<file path="config.mk">
export PLATFORM = ihp-sg13g2
export DESIGN_NAME = cpu_status_reg_flat
export DESIGN_NICKNAME = d
export VERILOG_FILES = /design/src/rtl/cpu_status_reg_if.sv /design/src/rtl/cpu_status_reg.sv /design/src/flat_wrapper.sv
export SDC_FILE = /design/constraint.sdc
export NUM_CORES = 1
export LEC_CHECK = 0
export ABC_AREA = 0
export BUFFER_PORTS_ARGS = -buffer_cell sg13g2_buf_2
export CORE_AREA = 20 20 83 86
export CTS_BUF_LIST = sg13g2_buf_2 sg13g2_buf_4 sg13g2_buf_8
export CTS_CLUSTER_SIZE = 4
export DETAILED_ROUTE_END_ITERATION = 6
export DIE_AREA = 0 0 103 106
export PLACE_DENSITY = 0.53
export SLEW_MARGIN = 20
export SYNTH_ARGS = -nofsm -noshare
export SYNTH_HDL_FRONTEND = slang
export SYNTH_SLANG_ARGS = --single-unit
export TNS_END_PERCENT = 50
</file>
<file path="constraint.sdc">
create_clock -name clk -period 1.2 [get_ports clk]
set_clock_uncertainty 0.2 [all_clocks]
set_input_delay 0.18 -clock clk [delete_from_list [all_inputs] [get_ports clk]]
set_output_delay 0.18 -clock clk [all_outputs]
set_load 0.01 [all_outputs]
</file>
<file path="src/rtl/cpu_status_reg_if.sv">
// Bundle between the control sequencer / ALU and the processor status register.
// Master drives control, ALU flags and interrupt lines; slave returns P, branch and interrupt status.
// Ports: ALU flags, update enables, flag_op, BIT/PLP loads, branch_cond, irq_n/nmi_n, int_ack/int_nmi,
//        p_reg, p_push, carry_flag, branch_taken, irq_pending, nmi_pending (+ decimal_mode with DECIMAL_MODE_EN).
interface cpu_status_reg_if;
   logic       alu_carry;
   logic       alu_overflow;
   logic       alu_negative;
   logic       alu_zero;
   logic       upd_nz;
   logic       upd_c;
   logic       upd_v;
   logic [2:0] flag_op;
   logic       bit_load;
   logic [7:0] bit_mem;
   logic       plp_load;
   logic [7:0] plp_data;
   logic       brk_push;
   logic [2:0] branch_cond;
   logic       irq_n;
   logic       nmi_n;
   logic       int_ack;
   logic       int_nmi;
   logic [7:0] p_reg;
   logic [7:0] p_push;
   logic       carry_flag;
   logic       branch_taken;
   logic       irq_pending;
   logic       nmi_pending;
`ifdef DECIMAL_MODE_EN
   logic       decimal_mode;
`endif

   modport master (
      output alu_carry, alu_overflow, alu_negative, alu_zero,
      output upd_nz, upd_c, upd_v, flag_op,
      output bit_load, bit_mem, plp_load, plp_data,
      output brk_push, branch_cond,
      output irq_n, nmi_n, int_ack, int_nmi,
      input  p_reg, p_push, carry_flag, branch_taken,
`ifdef DECIMAL_MODE_EN
      input  decimal_mode,
`endif
      input  irq_pending, nmi_pending
   );

   modport slave (
      input  alu_carry, alu_overflow, alu_negative, alu_zero,
      input  upd_nz, upd_c, upd_v, flag_op,
      input  bit_load, bit_mem, plp_load, plp_data,
      input  brk_push, branch_cond,
      input  irq_n, nmi_n, int_ack, int_nmi,
      output p_reg, p_push, carry_flag, branch_taken,
`ifdef DECIMAL_MODE_EN
      output decimal_mode,
`endif
      output irq_pending, nmi_pending
   );
endinterface

</file>
<file path="src/rtl/cpu_status_reg.sv">
// Processor status (P) register stage downstream of the 8-bit ALU: flag capture,
// flag instructions, BIT, PLP, push formatting, branch evaluation and IRQ/NMI pending state.
// Ports: clk, rst (sync, active high), bus (cpu_status_reg_if.slave).
// Build option: DECIMAL_MODE_EN makes D a real flag and adds bus.decimal_mode;
// without it D is hardwired to 0.
module cpu_status_reg #(
   parameter logic [7:0] RESET_P = 8'h24
) (
   input logic             clk,
   input logic             rst,
   cpu_status_reg_if.slave bus
);

   logic r_n;
   logic r_v;
   logic r_i;
   logic r_z;
   logic r_c;
`ifdef DECIMAL_MODE_EN
   logic r_d;
`endif
   logic r_irq_q;
   logic r_nmi_prev;
   logic r_nmi_pend;

   logic w_d;
   logic w_n_nxt;
   logic w_v_nxt;
   logic w_i_nxt;
   logic w_z_nxt;
   logic w_c_nxt;
`ifdef DECIMAL_MODE_EN
   logic w_d_nxt;
`endif

   logic w_op_clc;
   logic w_op_sec;
   logic w_op_cli;
   logic w_op_sei;
   logic w_op_clv;
   logic w_op_cld;
   logic w_op_sed;

   logic w_nmi_edge;
   logic w_nmi_ack;
   logic w_br_flag;
   logic w_unused;

   // flag_op decode
   always_comb begin
      w_op_clc = 1'b0;
      w_op_sec = 1'b0;
      w_op_cli = 1'b0;
      w_op_sei = 1'b0;
      w_op_clv = 1'b0;
      w_op_cld = 1'b0;
      w_op_sed = 1'b0;
      case (bus.flag_op)
         3'd1:    w_op_clc = 1'b1;
         3'd2:    w_op_sec = 1'b1;
         3'd3:    w_op_cli = 1'b1;
         3'd4:    w_op_sei = 1'b1;
         3'd5:    w_op_clv = 1'b1;
         3'd6:    w_op_cld = 1'b1;
         3'd7:    w_op_sed = 1'b1;
         default: ;
      endcase
   end

   // Per-flag next state: PLP > flag_op > BIT > ALU > int_ack > hold
   always_comb begin
      w_c_nxt = r_c;
      if (bus.plp_load)
         w_c_nxt = bus.plp_data[0];
      else if (w_op_clc)
         w_c_nxt = 1'b0;
      else if (w_op_sec)
         w_c_nxt = 1'b1;
      else if (bus.upd_c)
         w_c_nxt = bus.alu_carry;
   end

   always_comb begin
      w_z_nxt = r_z;
      if (bus.plp_load)
         w_z_nxt = bus.plp_data[1];
      else if (bus.bit_load || bus.upd_nz)
         w_z_nxt = bus.alu_zero;
   end

   always_comb begin
      w_i_nxt = r_i;
      if (bus.plp_load)
         w_i_nxt = bus.plp_data[2];
      else if (w_op_cli)
         w_i_nxt = 1'b0;
      else if (w_op_sei)
         w_i_nxt = 1'b1;
      else if (bus.int_ack)
         w_i_nxt = 1'b1;
   end

`ifdef DECIMAL_MODE_EN
   always_comb begin
      w_d_nxt = r_d;
      if (bus.plp_load)
         w_d_nxt = bus.plp_data[3];
      else if (w_op_cld)
         w_d_nxt = 1'b0;
      else if (w_op_sed)
         w_d_nxt = 1'b1;
   end
   assign w_d = r_d;
   assign w_unused = ^{bus.plp_data[5:4]};
`else
   assign w_d = 1'b0;
   assign w_unused = ^{bus.plp_data[5:3], w_op_cld, w_op_sed};
`endif

   always_comb begin
      w_v_nxt = r_v;
      if (bus.plp_load)
         w_v_nxt = bus.plp_data[6];
      else if (w_op_clv)
         w_v_nxt = 1'b0;
      else if (bus.bit_load)
         w_v_nxt = bus.bit_mem[6];
      else if (bus.upd_v)
         w_v_nxt = bus.alu_overflow;
   end

   always_comb begin
      w_n_nxt = r_n;
      if (bus.plp_load)
         w_n_nxt = bus.plp_data[7];
      else if (bus.bit_load)
         w_n_nxt = bus.bit_mem[7];
      else if (bus.upd_nz)
         w_n_nxt = bus.alu_negative;
   end

   // Falling NMI edge; an edge coinciding with an ack re-arms pending
   assign w_nmi_edge = r_nmi_prev & ~bus.nmi_n;
   assign w_nmi_ack  = bus.int_ack & bus.int_nmi;

   always_ff @(posedge clk) begin
      if (rst) begin
         r_n        <= RESET_P[7];
         r_v        <= RESET_P[6];
         r_i        <= RESET_P[2];
         r_z        <= RESET_P[1];
         r_c        <= RESET_P[0];
`ifdef DECIMAL_MODE_EN
         r_d        <= RESET_P[3];
`endif
         r_irq_q    <= 1'b0;
         r_nmi_prev <= 1'b1;
         r_nmi_pend <= 1'b0;
      end else begin
         r_n        <= w_n_nxt;
         r_v        <= w_v_nxt;
         r_i        <= w_i_nxt;
         r_z        <= w_z_nxt;
         r_c        <= w_c_nxt;
`ifdef DECIMAL_MODE_EN
         r_d        <= w_d_nxt;
`endif
         r_irq_q    <= ~bus.irq_n;
         r_nmi_prev <= bus.nmi_n;
         r_nmi_pend <= w_nmi_edge | (r_nmi_pend & ~w_nmi_ack);
      end
   end

   // branch_cond[2:1] picks the flag, branch_cond[0] the value that takes it
   always_comb begin
      w_br_flag = r_z;
      case (bus.branch_cond[2:1])
         2'b00:   w_br_flag = r_n;
         2'b01:   w_br_flag = r_v;
         2'b10:   w_br_flag = r_c;
         default: w_br_flag = r_z;
      endcase
   end

   assign bus.p_reg        = {r_n, r_v, 1'b1, 1'b0, w_d, r_i, r_z, r_c};
   assign bus.p_push       = {r_n, r_v, 1'b1, bus.brk_push, w_d, r_i, r_z, r_c};
   assign bus.carry_flag   = r_c;
   assign bus.branch_taken = (w_br_flag == bus.branch_cond[0]);
   assign bus.irq_pending  = r_irq_q & ~r_i;
   assign bus.nmi_pending  = r_nmi_pend;
`ifdef DECIMAL_MODE_EN
   assign bus.decimal_mode = r_d;
`endif

endmodule

</file>
<file path="src/flat_wrapper.sv">
// flat-port wrapper written by rule: the top's interface ports become plain ports
module cpu_status_reg_flat 
#(
   parameter logic [7:0] RESET_P = 8'h24
)
  (clk, rst, bus_alu_carry, bus_alu_overflow, bus_alu_negative, bus_alu_zero, bus_upd_nz, bus_upd_c, bus_upd_v, bus_flag_op, bus_bit_load, bus_bit_mem, bus_plp_load, bus_plp_data, bus_brk_push, bus_branch_cond, bus_irq_n, bus_nmi_n, bus_int_ack, bus_int_nmi, bus_p_reg, bus_p_push, bus_carry_flag, bus_branch_taken, bus_irq_pending, bus_nmi_pending);
  cpu_status_reg_if bus_i ();
  input logic clk;
  input logic rst;
  input wire logic [$bits(bus_i.alu_carry)-1:0] bus_alu_carry;
  input wire logic [$bits(bus_i.alu_overflow)-1:0] bus_alu_overflow;
  input wire logic [$bits(bus_i.alu_negative)-1:0] bus_alu_negative;
  input wire logic [$bits(bus_i.alu_zero)-1:0] bus_alu_zero;
  input wire logic [$bits(bus_i.upd_nz)-1:0] bus_upd_nz;
  input wire logic [$bits(bus_i.upd_c)-1:0] bus_upd_c;
  input wire logic [$bits(bus_i.upd_v)-1:0] bus_upd_v;
  input wire logic [$bits(bus_i.flag_op)-1:0] bus_flag_op;
  input wire logic [$bits(bus_i.bit_load)-1:0] bus_bit_load;
  input wire logic [$bits(bus_i.bit_mem)-1:0] bus_bit_mem;
  input wire logic [$bits(bus_i.plp_load)-1:0] bus_plp_load;
  input wire logic [$bits(bus_i.plp_data)-1:0] bus_plp_data;
  input wire logic [$bits(bus_i.brk_push)-1:0] bus_brk_push;
  input wire logic [$bits(bus_i.branch_cond)-1:0] bus_branch_cond;
  input wire logic [$bits(bus_i.irq_n)-1:0] bus_irq_n;
  input wire logic [$bits(bus_i.nmi_n)-1:0] bus_nmi_n;
  input wire logic [$bits(bus_i.int_ack)-1:0] bus_int_ack;
  input wire logic [$bits(bus_i.int_nmi)-1:0] bus_int_nmi;
  output wire logic [$bits(bus_i.p_reg)-1:0] bus_p_reg;
  output wire logic [$bits(bus_i.p_push)-1:0] bus_p_push;
  output wire logic [$bits(bus_i.carry_flag)-1:0] bus_carry_flag;
  output wire logic [$bits(bus_i.branch_taken)-1:0] bus_branch_taken;
  output wire logic [$bits(bus_i.irq_pending)-1:0] bus_irq_pending;
  output wire logic [$bits(bus_i.nmi_pending)-1:0] bus_nmi_pending;
  assign bus_i.alu_carry = bus_alu_carry;
  assign bus_i.alu_overflow = bus_alu_overflow;
  assign bus_i.alu_negative = bus_alu_negative;
  assign bus_i.alu_zero = bus_alu_zero;
  assign bus_i.upd_nz = bus_upd_nz;
  assign bus_i.upd_c = bus_upd_c;
  assign bus_i.upd_v = bus_upd_v;
  assign bus_i.flag_op = bus_flag_op;
  assign bus_i.bit_load = bus_bit_load;
  assign bus_i.bit_mem = bus_bit_mem;
  assign bus_i.plp_load = bus_plp_load;
  assign bus_i.plp_data = bus_plp_data;
  assign bus_i.brk_push = bus_brk_push;
  assign bus_i.branch_cond = bus_branch_cond;
  assign bus_i.irq_n = bus_irq_n;
  assign bus_i.nmi_n = bus_nmi_n;
  assign bus_i.int_ack = bus_int_ack;
  assign bus_i.int_nmi = bus_int_nmi;
  assign bus_p_reg = bus_i.p_reg;
  assign bus_p_push = bus_i.p_push;
  assign bus_carry_flag = bus_i.carry_flag;
  assign bus_branch_taken = bus_i.branch_taken;
  assign bus_irq_pending = bus_i.irq_pending;
  assign bus_nmi_pending = bus_i.nmi_pending;
  cpu_status_reg #(.RESET_P(RESET_P)) u_core (.clk(clk), .rst(rst), .bus(bus_i));
endmodule
</file>
==> run_results.csv, run 1 <==
group,metric,value,unit
outcome,status,"completed",
floorplanning,rows,16,
drt,routed_wl,2609,µm
global_route,grtUsageTotal,0.03391,
floorplanning,die_w,103,µm
worst_setup_path,start_kind,"register",
placement,dpl-instance-area,0.001290,mm²
floorplanning,tap_cells,0,
placement,place.gp.congestion,0.5593,
worst_setup_path,slowest_delay,220,ps
sta,hold_ws,2.325,ps
drt,first_pass_iters,3,
drt,vias_per_cell,4.425,
worst_setup_path,reg2reg_slack,290,ps
finish,final_common_cell,"buf_2",
drt,wl_metal3,1387,µm
worst_setup_path,crit_path_top_delay_cell,"dfrbpq_1",
finish,final_cell_mix,"buf_2, tiehi, dfrbpq_1",
logic_synthesis,ys_seq_area_frac,0.4099,
placement,hpwlAfterDp,2326,µm
global_route,grt_pass1_vias,563,
floorplanning,io_pins,58,
worst_setup_path,r2r_cells,4,
worst_hold_path,min_path_type,"input port to register",
sta,tightest_slew,110.3,ps
worst_setup_path,crit_chain,"mux4_1 -> xnor2_1 -> buf_2",
worst_setup_path,worstPathMaxFanout,5,
job,max_cap_viol_count,0,
sta,rsz0062_at_grt,"no",
drt,wl_metal2,1222,µm
worst_hold_path,hold_end,"u_core.r_n",
worst_setup_path,timing.rr.end,"u_core.r_i",
clock_tree,clkTransAtPathRegs,50,ps
sta,max_slew_margin,0.9560,
global_route,grt-ovfl-total,0,
worst_setup_path,endpoint_kind,"output pin",
drt,wl_metal4,0,µm
floorplanning,die_area,0.01092,mm²
worst_hold_path,holdCritStartpoint,"bus_plp_data[7]",
power_and_ir_drop,power,612.2,µW
finish,fill_cells,267,
placement,port_buffers,41,
drt,wire_per_inst,24.61,µm
worst_hold_path,worstHoldPathCells,3,
clock_tree,cts_tree,"built",
finish,layout-drive-gt1-share,0.4151,
finish,final_cell_area,0.001350,mm²
finish,layout.nets,146,
finish,diodes,0,
placement,detailedPlace.worstSlack,176.1,ps
clock_tree,cts_resized,0,
sta,min_period,1135,ps
global_route,grt_max_degree,9,
worst_setup_path,critPathRequiredTime,820,ps
logic_synthesis,netlist_area,956.2,µm²
clock_tree,cts_buffers,3,
worst_setup_path,path_class,"register to output pin",
clock_tree,numClockSinks,8,
logic_synthesis,synth_cells,65,
drt,drc,0,
finish,syn2layout_area_growth,41.18,%
clock_tree,clock_latency,150,ps
sta,max_freq,0.8809,GHz
worst_setup_path,worst-path-buf-inv,1,
worst_setup_path,arrival,760,ps
sta,finalMaxSlewViolations,0,
power_and_ir_drop,leakagePower,154.8,nW
drt,ant_nets,0,
floorplanning,die_h,106,µm
clock_tree,cts_root_buf,"buf_2",
sta,hold_viol_final,0,
floorplanning,core_area,0.003774,mm²
power_and_ir_drop,power_density,453.5,mW/mm²
floorplanning,start_util,0.2534,
drt,vias,469,
global_route,antenna_found_initial,0,
sta,drv_fanout,0,
global_route,grt_pass1_wl,3823,µm
logic_synthesis,synth_cell_types,18,
drt,drt_iter0_markers,18,
logic_synthesis,synth.yosys.warnings,1,
clock_tree,clock_path_buffers,2,
worst_setup_path,crit_family,"flip-flops",
logic_synthesis,synth_seq_cells,8,
logic_synthesis,syn_area_per_cell,14.71,µm²
sta,setup_violations,0,
clock_tree,htree_levels,1,
sta,fin_crit_sh,0.9460,
sta,fin_ws,64.78,ps
worst_setup_path,crit-reg2reg-launch,"u_core.r_i",
power_and_ir_drop,vdd_drop_max,2.754,mV
sta,fin_setup_tns,0,ps
-- registers in the layout, summed over array words and instances, names as in the netlist --
name,cells
u_core.bus.carry_flag,1
u_core.bus.nmi_pending,1
u_core.r_i,1
u_core.r_irq_q,1
u_core.r_n,1
u_core.r_nmi_prev,1
u_core.r_v,1
u_core.r_z,1
-- worst max path at each step --
stage / slack, ps / end / from / depth (start not counted)
after floorplan: 300 / bus_branch_taken / u_core.bus.carry_flag / 2
after global placement: 180 / bus_branch_taken / bus_branch_cond[1] / 4
after detailed placement: 180 / bus_branch_taken / bus_branch_cond[1] / 4
after CTS: 50 / bus_branch_taken / u_core.bus.carry_flag / 3
after global routing: 20 / bus_branch_taken / u_core.bus.carry_flag / 3
final: 60 / bus_branch_taken / u_core.bus.carry_flag / 3
-- routing by layer --
metal   vias to the layer above  track usage  part of all wire
Metal1                      278            -                 -
Metal2                      191      0.07172              0.47
Metal3                        0      0.06452              0.53
Metal4                        0            0                 0
Metal5                        -            0                 0
-- cells in the mapped netlist --
cell type | n | area share
a21oi_1 | 4 | 0.038
a221oi_1 | 2 | 0.030
a22oi_1 | 2 | 0.023
buf_1 | 16 | 0.12
buf_2 | 1 | 0.0095
dfrbpq_1 | 8 | 0.41
inv_1 | 2 | 0.011
mux2_1 | 6 | 0.11
mux4_1 | 1 | 0.040
nand2_1 | 2 | 0.015
nand2b_1 | 6 | 0.057
nor2_1 | 7 | 0.053
nor2b_1 | 2 | 0.019
o21ai_1 | 2 | 0.019
or2_1 | 1 | 0.0095
tiehi | 1 | 0.0076
tielo | 1 | 0.0076
xnor2_1 | 1 | 0.015
-- tightest hold or removal path: stages --
cell	delay, ps
buf_2	60
nand2_1	30
a21oi_1	50
-- metrics by stage --
| step | std cells | util |
|---|---|---|
| after floorplan | 76 | - |
| after global placement | 101 | 0.3418 |
| after detailed placement | 101 | 0.3418 |
| after CTS | 105 | 0.3534 |
| after global routing | 106 | 0.3577 |
| final | 106 | 0.3577 |
-- area by class of cell --
type | instances | area (µm²) | area share
clock buffers | 3 | 27.22 | 0.02016
inverters | 2 | 10.89 | 0.008065
multi-input cells | 36 | 413.7 | 0.3065
flip-flops and latches | 8 | 391.9 | 0.2903
tie cells | 13 | 94.35 | 0.06989
repair buffers | 44 | 411.9 | 0.3051
-- logic make-up (layout without fill, tap and decap cells) --
| group | Yosys count | in the layout | share of synthesized area |
|---|---|---|---|
| XOR/XNOR | 1 | 1 | 0.01518 |
| AO/OA/AOI/OAI | 10 | 10 | 0.1100 |
| flip-flops | 8 | 8 | 0.4099 |
| multiplexers | 7 | 7 | 0.1537 |
| other | 2 | 13 | 0.01518 |
| AND/OR/NAND/NOR | 18 | 18 | 0.1537 |
| buffers and inverters | 19 | 49 | 0.1423 |
-- power by group --
group	total (mW)	switching [mW]	internal, mW
registers	0.382	0.00882	0.373
logic	0.126	0.0533	0.0723
clock network	0.105	0.0552	0.0494
-- what timing repair did --
action	CTS	global route
hold endpoints to repair	1	1
setup buffers	0	0
hold buffers	1	1
No activity file was read; power rests on OpenSTA's default activity.
==> run 2, diff against run 1 <==
RECOVER_POWER = 25   (was not set)
==> run_results.csv, run 2 (synthesized netlist as in run 1, its figures left out) <==
group,metric,value,unit
outcome,status,"completed",
clock_tree,cts_tree,"built",
sta,fin_crit_sh,0.9451,
worst_hold_path,min_path_type,"input port to register",
finish,layout.nets,146,
drt,wl_metal2,1207,µm
clock_tree,cts_root_buf,"buf_2",
clock_tree,clock_path_buffers,2,
finish,layout-drive-gt1-share,0.3868,
clock_tree,htree_levels,1,
finish,syn2layout_area_growth,40.61,%
drt,wl_metal4,0,µm
finish,final_common_cell,"buf_2",
power_and_ir_drop,pwr-share-clk,0.171,
finish,final_cell_area,0.001344,mm²
clock_tree,numClockSinks,8,
sta,tightest_slew,110.3,ps
worst_setup_path,critPathRequiredTime,820,ps
floorplanning,start_util,0.2534,
drt,first_pass_iters,4,
power_and_ir_drop,p_int,493.6,µW
placement,dpl-instance-area,0.001290,mm²
drt,wire_per_inst,24.61,µm
power_and_ir_drop,power_density,454.4,mW/mm²
drt,routed_wl,2609,µm
power_and_ir_drop,sw_frac_of_total,0.1919,
clock_tree,cts_setup_buffers,0,
power_and_ir_drop,pwr-share-comb,0.204,
power_and_ir_drop,vdd_drop_max,2.754,mV
global_route,grt_max_degree,9,
floorplanning,die_w,103,µm
global_route,grt_pass1_wl,3823,µm
global_route,grt-ovfl-total,0,
placement,place.gp.congestion,0.5593,
sta,max_freq,0.8818,GHz
worst_setup_path,endpoint_kind,"output pin",
sta,finalMaxSlewViolations,0,
drt,vias,478,
finish,final_cell_mix,"buf_2, tiehi, dfrbpq_1",
global_route,grt_pass1_vias,563,
finish,fill_cells,269,
sta,min_period,1134,ps
sta,drv_fanout,0,
floorplanning,die_h,106,µm
placement,port_buffers,41,
drt,vias_per_cell,4.509,
finish,seqCellArea,391.9,µm²
power_and_ir_drop,pwr-share-seq,0.625,
job,max_cap_viol_count,0,
floorplanning,die_area,0.01092,mm²
floorplanning,tap_cells,0,
drt,drt_iter0_markers,18,
drt,ant_nets,0,
worst_setup_path,path_class,"register to output pin",
finish,diodes,0,
floorplanning,core_area,0.003774,mm²
finish,multiInputGateArea,413.7,µm²
worst_setup_path,start_kind,"register",
worst_setup_path,arrival,750,ps
clock_tree,clkTransAtPathRegs,50,ps
clock_tree,clock_latency,150,ps
power_and_ir_drop,leakagePower,154.6,nW
global_route,antenna_found_initial,0,
sta,hold_viol_final,0,
clock_tree,cts_buffers,3,
global_route,grtUsageTotal,0.03391,
sta,fin_setup_tns,0,ps
power_and_ir_drop,switchingPower,117.2,µW
drt,wl_metal3,1402,µm
sta,rsz0062_at_grt,"no",
floorplanning,io_pins,58,
worst_setup_path,worstPathMaxFanout,5,
sta,setup_violations,0,
floorplanning,rows,16,
placement,hpwlAfterDp,2326,µm
drt,drc,0,
sta,max_slew_margin,0.9560,
## run 2: cell count changes in the layout (fill, tap and decap cells not counted)
cell | previous run | this run
buf_2 | 44 | 41
buf_1 | 1 | 4
## run 2: final timing paths
path / startpoint / slack [ps] / to / cells after the start
worst min register to register: u_core.bus.nmi_pending / 120 / u_core.bus.nmi_pending / 2
worst min-delay path: bus_plp_data[7] / 2 / u_core.r_n / 3
worst max register to register: u_core.r_i / 290 / u_core.r_i / 4
worst max-delay path: u_core.bus.carry_flag / 70 / bus_branch_taken / 3
## run 2: metal layers
layer   part of all wire  track usage
Metal4                 0            0
Metal2              0.46      0.07172
Metal3              0.54      0.06452
Metal5                 0            0
## run 2: layout make-up
class                      instances  area share
multi-input combinational         36      0.3077
timing repair buffer              44      0.3023
sequential                         8      0.2915
tie                               13     0.07018
clock buffer                       3     0.02024
inverter                           2    0.008097
## run 2: timing repair
action,CTS,global route
endpoints found under the hold margin,1,1
gates resized for setup,0,0
hold buffers,1,1
## run 2: power groups by stage
stage	logic (mW)	clock network (mW)	registers (mW)
finish	0.124	0.105	0.382
floorplan	0.0684	0	0.384
global route	0.137	0.121	0.383
detailed placement	0.122	0	0.387
CTS	0.124	0.110	0.382
global placement	0.121	0	0.386
## run 2: worst max-delay path: stages (launching register included)
cell and delay, ps:
dfrbpq_1 220, mux4_1 210, xnor2_1 90, buf_2 90
## run 2: per-stage QoR
stage	hold slack (ps)	std cells	power [mW]	setup WS [ps]	utilization
6_report	2.234	106	0.6109	65.90	0.3563
5_1_grt	2.871	106	0.6410	19.88	0.3563
4_1_cts	0.2165	105	0.6165	50.87	0.3534
3_5_place_dp	95.27	101	0.5083	176.1	0.3418
3_3_place_gp	94.59	101	0.5066	180.8	0.3418
2_1_floorplan	32.72	76	0.4527	303.5	-
==> run 3, diff against run 2 <==
clock period = 1.4 ns   (was 1.2 ns; I/O delays follow)
==> run_results.csv, run 3 (synthesized netlist as in run 1, its figures left out) <==
group,metric,value,unit
worst_setup_path,timing.rr.end,"u_core.r_i",
sta,tightest_slew,161.4,ps
placement,hpwlAfterDp,2326,µm
worst_setup_path,crit-reg2reg-launch,"u_core.r_i",
drt,vias_per_cell,4.486,
outcome,status,"completed",
floorplanning,die_h,106,µm
placement,detailedPlace.worstSlack,316.1,ps
clock_tree,cts_resized,0,
clock_tree,htree_levels,1,
sta,fin_setup_tns,0,ps
job,max_cap_viol_count,0,
power_and_ir_drop,pwr-share-seq,0.627,
finish,final_cell_mix,"buf_2, tiehi, dfrbpq_1",
global_route,grtUsageTotal,0.03391,
drt,wire_per_inst,24.76,µm
clock_tree,cts_setup_buffers,0,
finish,final_cell_area,0.001330,mm²
clock_tree,cts_buffers,3,
drt,drt_iter0_markers,17,
global_route,antenna_found_initial,0,
worst_setup_path,reg2reg_slack,490,ps
sta,hold_viol_final,0,
floorplanning,tap_cells,0,
finish,final_common_cell,"buf_2",
power_and_ir_drop,leakagePower,155.5,nW
drt,drc,0,
power_and_ir_drop,p_int,421.9,µW
finish,syn2layout_area_growth,39.09,%
placement,place.gp.congestion,0.5592,
power_and_ir_drop,pwr-share-comb,0.202,
finish,fin_cells,105,
worst_setup_path,critPathRequiredTime,990,ps
placement,port_buffers,41,
global_route,grt-ovfl-total,0,
sta,max_slew_margin,0.9356,
finish,diodes,0,
drt,first_pass_iters,3,
sta,fin_ws,235.9,ps
sta,fin_crit_sh,0.8315,
clock_tree,numClockSinks,8,
global_route,grt_pass1_wl,3823,µm
worst_hold_path,hold_end,"u_core.r_n",
clock_tree,clkTransAtPathRegs,50,ps
finish,layout-drive-gt1-share,0.4000,
worst_hold_path,holdCritStartpoint,"bus_plp_data[7]",
power_and_ir_drop,switchingPower,100.3,µW
worst_setup_path,endpoint_kind,"output pin",
floorplanning,io_pins,58,
sta,rsz0062_at_grt,"no",
clock_tree,clock_path_buffers,2,
clock_tree,cts_tree,"built",
power_and_ir_drop,vdd_drop_max,2.361,mV
worst_hold_path,min_path_type,"input port to register",
power_and_ir_drop,power,522.3,µW
worst_setup_path,r2r_cells,4,
placement,dpl-instance-area,0.001290,mm²
worst_setup_path,worstPathMaxFanout,5,
worst_hold_path,worstHoldPathCells,3,
worst_setup_path,arrival,750,ps
worst_setup_path,start_kind,"register",
placement,placed_cells,101,
floorplanning,rows,16,
sta,setup_violations,0,
sta,drv_fanout,0,
floorplanning,start_util,0.2534,
global_route,grt_pass1_vias,563,
drt,routed_wl,2600,µm
floorplanning,die_w,103,µm
clock_tree,cts_root_buf,"buf_2",
finish,layout.nets,145,
sta,finalMaxSlewViolations,0,
power_and_ir_drop,pwr-share-clk,0.172,
floorplanning,core_area,0.003774,mm²
global_route,grt_max_degree,9,
finish,fill_cells,270,
floorplanning,die_area,0.01092,mm²
worst_setup_path,path_class,"register to output pin",
clock_tree,clock_latency,150,ps
sta,max_freq,0.8590,GHz
drt,vias,471,
sta,min_period,1164,ps
power_and_ir_drop,power_density,392.7,mW/mm²
power_and_ir_drop,sw_frac_of_total,0.1919,
drt,ant_nets,0,
run 3: cell count changes in the layout (fill, tap and decap cells not counted):
cell / previous run / this run
dlygate4sd3_1: 2 / 1
buf_1: 4 / 3
buf_2: 41 / 42
run 3: area by class of cell:
class	instances	area (µm²)	area share
clock buffers	3	27.22	0.02046
inverters	2	10.89	0.008186
multi-input cells	36	413.7	0.3110
flip-flops and latches	8	391.9	0.2947
tie cells	13	94.35	0.07094
repair buffers	43	391.9	0.2947
run 3: worst max path at each step:
stage | endpoint | from | cells past startpoint | slack (ps)
after floorplan | bus_branch_taken | bus_branch_cond[1] | 2 | 460
after global placement | bus_branch_taken | bus_branch_cond[1] | 4 | 320
after detailed placement | bus_branch_taken | bus_branch_cond[1] | 4 | 320
after CTS | bus_branch_taken | u_core.bus.carry_flag | 3 | 220
after global routing | bus_branch_taken | u_core.bus.carry_flag | 3 | 190
final | bus_branch_taken | u_core.bus.carry_flag | 3 | 240
run 3: stage by stage:
| step | hold WS (ps) | utilization |
|---|---|---|
| finish | 34.54 | 0.3524 |
| global route | 28.35 | 0.3524 |
| CTS | 30.22 | 0.3534 |
| detailed placement | 105.4 | 0.3418 |
| global placement | 101.0 | 0.3418 |
| floorplan | 62.72 | - |
run 3: metal layers:
layer / GRT usage / vias to the layer above / wire (µm)
Metal3: 0.06452 / 0 / 1395
Metal2: 0.07172 / 195 / 1204
Metal5: 0 / - / 0
Metal1: - / 276 / -
Metal4: 0 / 0 / 0
run 3: what timing repair did:
action / 4_1_cts / 5_1_grt
endpoints found under the hold margin: 1 / 0
hold buffers: 1 / 0
endpoints found under the setup margin: 0 / 0
run 3: power groups by stage:
stage	clock network [mW]	registers, mW	logic [mW]
final	0.0897	0.327	0.105
after global routing	0.103	0.328	0.116
after CTS	0.0945	0.327	0.107
after detailed placement	0	0.331	0.104
after global placement	0	0.331	0.104
after floorplan	0	0.329	0.0587
run 3: critical path, cell delays in order, from the launching register on:
cell and delay, ps:
dfrbpq_1 220, mux4_1 210, xnor2_1 90, buf_2 90
